[src/rtl/img_coproc_pkg.sv]
// img_coproc_pkg: shared types, default geometry and counter sizing for the image coprocessor
package img_coproc_pkg;
   localparam int FILTER_W = 3;
   localparam int PIX_W = 12;
   localparam int IMG_W = 256;
   localparam int IMG_H = 384;
   localparam int ROW_GAP = 2;
   localparam int TIMEOUT = 64;
   typedef enum logic [2:0] {IDLE, START, RUN, DRAIN, DONE, ABORT} sched_state_t;
   function automatic int cnt_w(input int limit);
      return (limit > 1) ? $clog2(limit) : 1;
   endfunction
endpackage

[src/rtl/img_conv_sched_if.sv]
// img_conv_sched_if: CPU command, convolution and DMA signals of the frame scheduler
interface img_conv_sched_if #(parameter int PIX_W = img_coproc_pkg::PIX_W);
   import img_coproc_pkg::*;
   logic cmd_valid, cmd_ready, cmd_abort, irq_clr, busy, done, irq, err;
   logic dma_start, conv_en, conv_valid, dma_we;
   logic [FILTER_W-1:0] cmd_filter, filter_sel;
   logic [PIX_W-1:0] conv_data, dma_wdata;
   modport slave (
      input cmd_valid, cmd_filter, cmd_abort, irq_clr, conv_valid, conv_data,
      output cmd_ready, busy, done, irq, err, filter_sel, dma_start, conv_en, dma_we, dma_wdata
   );
   modport master (
      output cmd_valid, cmd_filter, cmd_abort, irq_clr, conv_valid, conv_data,
      input cmd_ready, busy, done, irq, err, filter_sel, dma_start, conv_en, dma_we, dma_wdata
   );
endinterface

[src/rtl/img_issue_cnt.sv]
// img_issue_cnt: column/row/gap pacing of pixel issue; counters idle at zero whenever run is low
module img_issue_cnt #(
   parameter int IMG_W = img_coproc_pkg::IMG_W,
   parameter int IMG_H = img_coproc_pkg::IMG_H,
   parameter int ROW_GAP = img_coproc_pkg::ROW_GAP
) (
   input  logic clk,
   input  logic rst_n,
   input  logic run,
   output logic issue_en,
   output logic last_issue
);
   import img_coproc_pkg::*;
   localparam int CW = cnt_w(IMG_W);
   localparam int RW = cnt_w(IMG_H);
   localparam int GW = cnt_w(ROW_GAP + 1);
   logic [CW-1:0] col;
   logic [RW-1:0] row;
   logic [GW-1:0] gap;
   logic col_end, row_end;
   always_comb begin
      col_end = col == CW'(IMG_W - 1);
      row_end = row == RW'(IMG_H - 1);
      issue_en = run && gap == '0;
      last_issue = issue_en && col_end && row_end;
   end
   always_ff @(posedge clk) begin
      if (!rst_n || !run) begin
         col <= '0;
         row <= '0;
         gap <= '0;
      end else if (gap != '0) begin
         gap <= gap - GW'(1);
      end else if (col_end) begin
         col <= '0;
         row <= row_end ? row : row + RW'(1);
         gap <= row_end ? '0 : GW'(ROW_GAP);
      end else begin
         col <= col + CW'(1);
      end
   end
endmodule

[src/rtl/img_conv_sched.sv]
// img_conv_sched: frame scheduler sequencing DMA start, pixel issue, result forwarding and completion/watchdog
module img_conv_sched #(
   parameter int IMG_W = img_coproc_pkg::IMG_W,
   parameter int IMG_H = img_coproc_pkg::IMG_H,
   parameter int ROW_GAP = img_coproc_pkg::ROW_GAP,
   parameter int TIMEOUT = img_coproc_pkg::TIMEOUT
) (
   input logic clk,
   input logic rst_n,
   img_conv_sched_if.slave bus
);
   import img_coproc_pkg::*;
   localparam int TOTAL = IMG_W * IMG_H;
   localparam int RCW = $clog2(TOTAL + 1);
   localparam int WDW = $clog2(TIMEOUT + 1);
   sched_state_t state, nxt;
   logic [RCW-1:0] res_cnt;
   logic [WDW-1:0] wd;
   logic issue_en, last_issue, in_rd, res_full, accept, timeout;
   img_issue_cnt #(.IMG_W(IMG_W), .IMG_H(IMG_H), .ROW_GAP(ROW_GAP)) u_issue (
      .clk(clk),
      .rst_n(rst_n),
      .run(state == RUN),
      .issue_en(issue_en),
      .last_issue(last_issue)
   );
   always_comb begin
      in_rd = state == RUN || state == DRAIN;
      res_full = res_cnt == RCW'(TOTAL);
      // an abort in the same cycle as a result discards that result
      accept = in_rd && bus.conv_valid && !res_full && !bus.cmd_abort;
      timeout = state == DRAIN && !bus.conv_valid && !res_full && wd == WDW'(TIMEOUT - 1);
      nxt = state;
      case (state)
         IDLE:    nxt = bus.cmd_valid ? START : IDLE;
         START:   nxt = bus.cmd_abort ? ABORT : RUN;
         RUN:     nxt = bus.cmd_abort ? ABORT : last_issue ? DRAIN : RUN;
         DRAIN:   nxt = (bus.cmd_abort || timeout) ? ABORT : res_full ? DONE : DRAIN;
         default: nxt = IDLE;
      endcase
      bus.cmd_ready = state == IDLE;
      bus.busy = state != IDLE;
      bus.done = state == DONE;
      bus.dma_start = state == START;
      bus.conv_en = issue_en;
   end
   always_ff @(posedge clk) begin
      if (!rst_n) begin
         state <= IDLE;
         res_cnt <= '0;
         wd <= '0;
         bus.irq <= 1'b0;
         bus.err <= 1'b0;
         bus.filter_sel <= '0;
         bus.dma_we <= 1'b0;
         bus.dma_wdata <= '0;
      end else begin
         state <= nxt;
         res_cnt <= in_rd ? res_cnt + RCW'(accept) : '0;
         wd <= (state != DRAIN || bus.conv_valid || res_full) ? '0 : wd + WDW'(1);
         bus.irq <= state == DONE || timeout || (bus.irq && !bus.irq_clr);
         bus.err <= timeout || (bus.err && !bus.irq_clr);
         if (state == IDLE && bus.cmd_valid) bus.filter_sel <= bus.cmd_filter;
         bus.dma_we <= accept;
         bus.dma_wdata <= bus.conv_data;
      end
   end
endmodule
[src/flat_wrapper.sv]
// flat-port wrapper written by rule: the top's interface ports become plain ports
module img_conv_sched_flat import img_coproc_pkg::*;
#(
   parameter int IMG_W = img_coproc_pkg::IMG_W,
   parameter int IMG_H = img_coproc_pkg::IMG_H,
   parameter int ROW_GAP = img_coproc_pkg::ROW_GAP,
   parameter int TIMEOUT = img_coproc_pkg::TIMEOUT
)
  (clk, rst_n, bus_cmd_valid, bus_cmd_filter, bus_cmd_abort, bus_irq_clr, bus_conv_valid, bus_conv_data, bus_cmd_ready, bus_busy, bus_done, bus_irq, bus_err, bus_filter_sel, bus_dma_start, bus_conv_en, bus_dma_we, bus_dma_wdata);
  img_conv_sched_if bus_i ();
  input logic clk;
  input logic rst_n;
  input wire logic [$bits(bus_i.cmd_valid)-1:0] bus_cmd_valid;
  input wire logic [$bits(bus_i.cmd_filter)-1:0] bus_cmd_filter;
  input wire logic [$bits(bus_i.cmd_abort)-1:0] bus_cmd_abort;
  input wire logic [$bits(bus_i.irq_clr)-1:0] bus_irq_clr;
  input wire logic [$bits(bus_i.conv_valid)-1:0] bus_conv_valid;
  input wire logic [$bits(bus_i.conv_data)-1:0] bus_conv_data;
  output wire logic [$bits(bus_i.cmd_ready)-1:0] bus_cmd_ready;
  output wire logic [$bits(bus_i.busy)-1:0] bus_busy;
  output wire logic [$bits(bus_i.done)-1:0] bus_done;
  output wire logic [$bits(bus_i.irq)-1:0] bus_irq;
  output wire logic [$bits(bus_i.err)-1:0] bus_err;
  output wire logic [$bits(bus_i.filter_sel)-1:0] bus_filter_sel;
  output wire logic [$bits(bus_i.dma_start)-1:0] bus_dma_start;
  output wire logic [$bits(bus_i.conv_en)-1:0] bus_conv_en;
  output wire logic [$bits(bus_i.dma_we)-1:0] bus_dma_we;
  output wire logic [$bits(bus_i.dma_wdata)-1:0] bus_dma_wdata;
  assign bus_i.cmd_valid = bus_cmd_valid;
  assign bus_i.cmd_filter = bus_cmd_filter;
  assign bus_i.cmd_abort = bus_cmd_abort;
  assign bus_i.irq_clr = bus_irq_clr;
  assign bus_i.conv_valid = bus_conv_valid;
  assign bus_i.conv_data = bus_conv_data;
  assign bus_cmd_ready = bus_i.cmd_ready;
  assign bus_busy = bus_i.busy;
  assign bus_done = bus_i.done;
  assign bus_irq = bus_i.irq;
  assign bus_err = bus_i.err;
  assign bus_filter_sel = bus_i.filter_sel;
  assign bus_dma_start = bus_i.dma_start;
  assign bus_conv_en = bus_i.conv_en;
  assign bus_dma_we = bus_i.dma_we;
  assign bus_dma_wdata = bus_i.dma_wdata;
  img_conv_sched #(.IMG_W(IMG_W), .IMG_H(IMG_H), .ROW_GAP(ROW_GAP), .TIMEOUT(TIMEOUT)) u_core (.clk(clk), .rst_n(rst_n), .bus(bus_i));
endmodule
[config.mk]
export PLATFORM = asap7
export DESIGN_NAME = img_conv_sched_flat
export DESIGN_NICKNAME = d
export VERILOG_FILES = /design/src/rtl/img_coproc_pkg.sv /design/src/rtl/img_conv_sched_if.sv /design/src/rtl/img_issue_cnt.sv /design/src/rtl/img_conv_sched.sv /design/src/flat_wrapper.sv
export SDC_FILE = /design/constraint.sdc
export NUM_CORES = 1
export LEC_CHECK = 0
export BUFFER_PORTS_ARGS = -buffer_cell BUFx2_ASAP7_75t_R
export CORE_UTILIZATION = 62
export CORNER = BC
export DETAILED_ROUTE_END_ITERATION = 10
export PLACE_DENSITY = 0.86
export SLEW_MARGIN = 20
export SYNTH_ARGS = -nofsm -noshare
export SYNTH_HDL_FRONTEND = slang
export SYNTH_SLANG_ARGS = --single-unit
[constraint.sdc]
# times in ps, capacitances in fF
create_clock -name clk -period 350 [get_ports clk]
set_input_delay 70 -clock clk [delete_from_list [all_inputs] [get_ports clk]]
set_output_delay 70 -clock clk [all_outputs]
set_load 2 [all_outputs]
---- After elaboration in Yosys (flattened, before gate mapping) ----
Cells that the tools add are included.
W data, S select, Z words.
cells by class
  multiplexer cells ....................... 11
  reductions and logical operators ........ 34
  equal/unequal tests ..................... 9
  bitwise operators ....................... 3
  add/sub/neg operators ................... 5
operators by type and width
  cell                    count
  $add A17 B1 Y17         1
  $eq A17 B17 Y1 const B  1
  $logic_and A1 B1 Y1     12
  $mux W3                 4
  $pmux W3 S4             1
  $add A9 B1 Y9 const B   1
  $eq A9 B9 Y1 const B    1
  $add A8 B1 Y8 const B   1
  $eq A8 B8 Y1 const B    1
  $logic_or A1 B1 Y1      8
  $mux W8                 1
  $add A7 B1 Y7 const B   1
  $eq A7 B6 Y1 const B    1
  $eq A3 B2 Y1 const B    2
  $logic_not A1 Y1        6
  $mux W2                 3
  $reduce_bool A2 Y1      2
  $eq A3 B1 Y1 const B    1
  $eq A3 B3 Y1 const B    1
  $logic_not A3 Y1        1
  $ne A3 B2 Y1 const B    1
  $not A1 Y1              3
  $reduce_and A3 Y1       1
  $reduce_bool A3 Y1      1
  5 further kinds         6
word-level totals
  input port bits ......................... 21
  logic and storage cells ................. 73
  flip-flop bits (word level) ............. 64

---- Longest topological paths before layout ----
  word-level depth ........................ 7
  depth in mapped cells ................... 7
  gate-level depth less buffers ........... 5

---- Hierarchy ----
From an unflattened synthesis, not the netlist that was laid out.
second synthesis, totals
  cell total of the unflattened synthesis .. 327
  area, all modules ....................... 43.332 µm²
by module, submodules not included
  module          area an instance (µm²)  cells an instance  sequential area each (µm²)  instances
  img_conv_sched  28.183                  216                13.122                      1
  img_issue_cnt   15.149                  111                5.540                       1

---- Worst setup path after synthesis ----
OpenSTA, ideal clock, no wires.
  path kind ............................... input port to flip-flop
  from .................................... input bus_conv_valid
  to ...................................... register u_core.res_cnt[10]
  setup time .............................. 15.2 ps
  buffers on the path ..................... 2
  arrival ................................. 213.5 ps
  slack ................................... 121.3 ps
  cell stages on the path ................. 7
  cells stage by stage .................... INVx1 > OR4x1 > BUFx2 > OR5x1 > BUFx6f > OAI21x1 > OA211x2
on the way
  cells in the longest elaborated chain, start to end .. 4
RTL lines
  what                               line                  source
  start, declared                    flat_wrapper.sv:17    input wire logic [$bits(bus_i.conv_valid)-1:0] bus_conv_valid;
  $logic_and A1 B1 Y1 (3 in series)  img_conv_sched.sv:31  accept = in_rd && bus.conv_valid && !res_full && !bus.cmd_abort;
  $add A17 B1 Y17                    img_conv_sched.sv:59  res_cnt <= in_rd ? res_cnt + RCW'(accept) : '0;
  end signal, assigned               img_conv_sched.sv:59
  end, declared                      img_conv_sched.sv:17  logic [RCW-1:0] res_cnt;
No other way between the ends.
A chain may end at the register's enable or synchronous reset.

---- Final worst setup path ----
  from .................................... register u_core.state[2]
  to ...................................... register u_core.res_cnt[16]
on the way
  cells in the longest elaborated chain, start to end .. 6
  elaborated cells on any way between the ends .. 8
  classes of those cells .................. 1 x add/sub; 2 x eq/ne; 5 x reduce/logical
RTL lines
  what                               line                  source
  start, declared                    img_conv_sched.sv:16  sched_state_t state, nxt;
  start signal, assigned             img_conv_sched.sv:58  state <= nxt;
  $eq A3 B2 Y1                       img_conv_sched.sv:28  in_rd = state == RUN || state == DRAIN;
  $logic_or A1 B1 Y1 (*)             img_conv_sched.sv:28
  $logic_and A1 B1 Y1 (3 in series)  img_conv_sched.sv:31
  $add A17 B1 Y17                    img_conv_sched.sv:59
Mark *: on every way between the ends. The rest lies on a longest branch, timed or not.

==> flow_summary_export.csv <==
group,metric,value,unit
place,gp_congestion,0.5381,
logic_synthesis,synth_comb_area_leader,"simple AND/OR/NAND/NOR gates",
routing,wirelength,651,um
power_and_ir_drop,power.density,11730,mW/mm^2
routing,wl_per_cell,1.584,um
worst_setup_path,slowest_delay,65,ps
hold_path,hold_end,"u_core.bus.dma_wdata[10]",
logic_synthesis,netlist.top_cell.by_area,"DFFHQNx1",
clock_network,clock_latency,44,ps
logic_synthesis,yosys_warnings,1,
logic_synthesis,syn_area,40.98,um^2
global_routing,grt_remaining_overflow,0,
worst_setup_path,timing.critical_path.slowest_stage_cell,"OR5x1",
worst_setup_path,crit_family,"simple AND/OR/NAND/NOR gates",
worst_setup_path,rr_endpoint,"u_core.res_cnt[16]",
routing,firstDrtPassIters,2,
sta,fmax,4059,MHz
hold_path,min_path_type,"in -> reg",
clock_network,cts-root-buf,"BUFx2",
sta,tightest_slew,102.0,ps
logic_synthesis,synth_seq_cells,64,
floorplanning,die_w,10.13,um
logic_synthesis,seq_area_frac_synth,45.54,%
floorplanning,ioPinCount,44,
logic_synthesis,ys_types,31,
clock_network,cts_tree,"done",
place,hpwl,475.9,um
worst_setup_path,r2r_cells,5,
outcome,status,"finished clean",
floorplanning,initial_utilization,64.62,%
worst_setup_path,required,394,ps
finish,regArea,18.66,um^2
clock_network,path_clk_slew,24,ps
floorplanning,die_h,10.13,um
global_routing,grt_start_max_net_pins,24,
worst_setup_path,crit_chain,"INVx1, OR4x1, OR5x1, OA211x2, AO21x1",
run,drv_cap,0,
worst_setup_path,path_max_fanout,11,
sta,finalHoldViolCount,0,
logic_synthesis,netlist_instances,306,
worst_setup_path,path_buf_inv,1,
place,post_dp_cell_area,44.92,um^2
finish,multi_input_area,19.90,um^2
sta,finClkSkew,3.434,ps
sta,slew_headroom,68.11,%
finish,area_delta_synth_final,14.16,%
worst_setup_path,arrival,291,ps
clock_network,h-tree-depth,3,
floorplanning,dieArea,102.6,um^2
logic_synthesis,post_synth_and_or_nand_nor_area_fraction,32.16,%
worst_setup_path,crit_path_end_kind,"register",
floorplanning,placementRows,29,
logic_synthesis,synth_xor_area_share,3.949,%
clock_network,cts_setup_buffers,0,
worst_setup_path,startpoint_type,"register",
clock_network,cts-buffers-inserted,9,
clock_network,cts.sinks,64,
hold_path,hold_path_depth,2,
logic_synthesis,async_flop_share,0,%
finish,nNetsFinal,370,
logic_synthesis,synth_nets,327,
routing,drtIter0Drc,85,
clock_network,cts_resized,0,
worst_setup_path,r2r-start,"u_core.state[2]",
finish,drive_gt1_share,35.69,%
logic_synthesis,synthAdderAreaFrac,0,%
finish,n_fill_cell,331,
logic_synthesis,post_synth_main_area_contributors,"DFFHQNx1 (46%), AND3x1 (6.8%), AND2x2 (5.5%)",
sta,period_needed,246.3,ps
sta,setup_viol,0,
finish,fin_area,46.79,um^2
sta,rsz0062_at_grt,"false",
power_and_ir_drop,peakVddDrop,4.553,mV
sta,finalSetupTns,0,ps
worst_setup_path,reg2reg_slack,104,ps
sta,min_period_over_period,70.38,%
floorplanning,core_area,63.42,um^2
routing,drc,0,
finish,diodes,0,
clock_network,hold_buffers,0,
logic_synthesis,synth_flop_cell,"DFFHQNx1",
sta,slew_violations,0,
global_routing,grt_pass1_wl,1.111,mm
logic_synthesis,synth_area_per_cell,0.1339,um^2
logic_synthesis,synth_compound_area_share,12.45,%
clock_network,cts_buffer_depth,2,
place,numPortBuffers,43,
worst_setup_path,worstSetupPathType,"reg -> reg",
logic_synthesis,synth_top_area_share,45.54,%
routing,antenna_left,0,
power_and_ir_drop,p_leak,0.02828,uW
global_routing,grt_use_total,8.477,%
routing,vias_per_cell,6.618,
global_routing,first_global_vias,2629,
hold_path,hold_start,"bus_conv_data[10]",
routing,vias,2720,
power breakdown:
part	leakage (uW)	internal [uW]	total, uW	switching, uW
Sequential	0.0105	279	283	3.89
Combinational	0.0163	21.2	41.3	20.0
Clock	0.00152	127	224	97.0
layout by cell type, fill, tap and decap left out, types with 2 or more instances in the layout:
master	Yosys	final
OR3x1	19	19
OAI21x1	14	14
BUFx4f	0	2
OA211x2	14	14
AND4x1	6	6
AO21x1	6	6
NOR2x1	11	11
AND2x2	26	26
OA21x2	6	6
AND3x1	32	32
AOI21x1	2	2
NAND2x1	17	17
OR5x1	5	5
BUFx12	0	2
DFFHQNx1	64	64
BUFx2	9	53
XNOR2x2	4	4
XOR2x2	5	5
OR2x2	8	8
AND5x1	2	2
INVx1	35	35
OR4x1	10	10
flip-flops by register name, summed over array words and instances (netlist names):
register,cells
u_core.bus.err,1
u_core.bus.dma_wdata,12
u_core.bus.filter_sel,3
u_core.bus.irq,1
u_core.res_cnt,17
u_core.bus.dma_we,1
u_core.u_issue.gap,2
u_core.u_issue.row,9
u_core.wd,7
u_core.u_issue.col,8
u_core.state,3
logic make-up after synthesis:
| kind of cell | count (synthesis) |
|---|---|
| simple gates | 141 |
| buf+inv | 46 |
| flops | 64 |
| xor+xnor | 10 |
| compound gates | 45 |
worst max path at each step:
stage | from | end | slack, ps | cells after the start
after CTS | u_core.state[1] | bus_conv_en | 107 | 4
after global routing | u_core.state[2] | u_core.res_cnt[16] | 98 | 5
after detailed placement | bus_conv_valid | u_core.res_cnt[16] | 85 | 6
after global placement | bus_conv_valid | u_core.res_cnt[16] | 88 | 6
after floorplan | bus_conv_valid | u_core.res_cnt[10] | 121 | 7
final | u_core.state[2] | u_core.res_cnt[16] | 104 | 5
final cells by class:
cell class / instances / share of cell area [%]
clock buffers: 15 / 3.989
inverters: 35 / 3.272
multi-input cells: 196 / 42.54
flip-flops and latches: 64 / 39.89
well taps: 58 / 3.615
repair buffers: 43 / 6.700
layer usage:
layer / vias up / wire [um] / track usage (%)
M6: 0 / 0 / 0
M2: 1437 / 272 / 19.18
M4: 25 / 60 / 2.474
M3: 126 / 295 / 15.93
M1: 1132 / - / -
M7: - / 0 / 0
M5: 0 / 22 / 4.015
synthesized netlist by cell type, drive strengths merged, types with 2 or more instances:
cell type	number
AND2	27
AND3	32
AND4	6
AND5	2
AO21	6
AOI21	2
BUF	11
DFFHQN	64
INV	35
NAND2	17
NOR2	11
OA21	6
OA211	14
OAI21	14
OR2	8
OR3	20
OR4	11
OR5	5
XNOR2	4
XOR2	6
metrics by stage:
stage	setup WS [ps]	util [%]	total power, uW	hold WS (ps)	instances
3_5_place_dp	85.34	70.83	335.7	40.71	396
5_1_grt	98.25	73.77	562.4	31.18	411
2_1_floorplan	121.3	-	322.1	38.19	306
3_3_place_gp	87.86	70.83	335.2	41.24	396
4_1_cts	106.7	73.77	550.4	33.31	411
6_report	103.7	73.77	548.9	34.24	411
(Power assumes the default switching activity.)
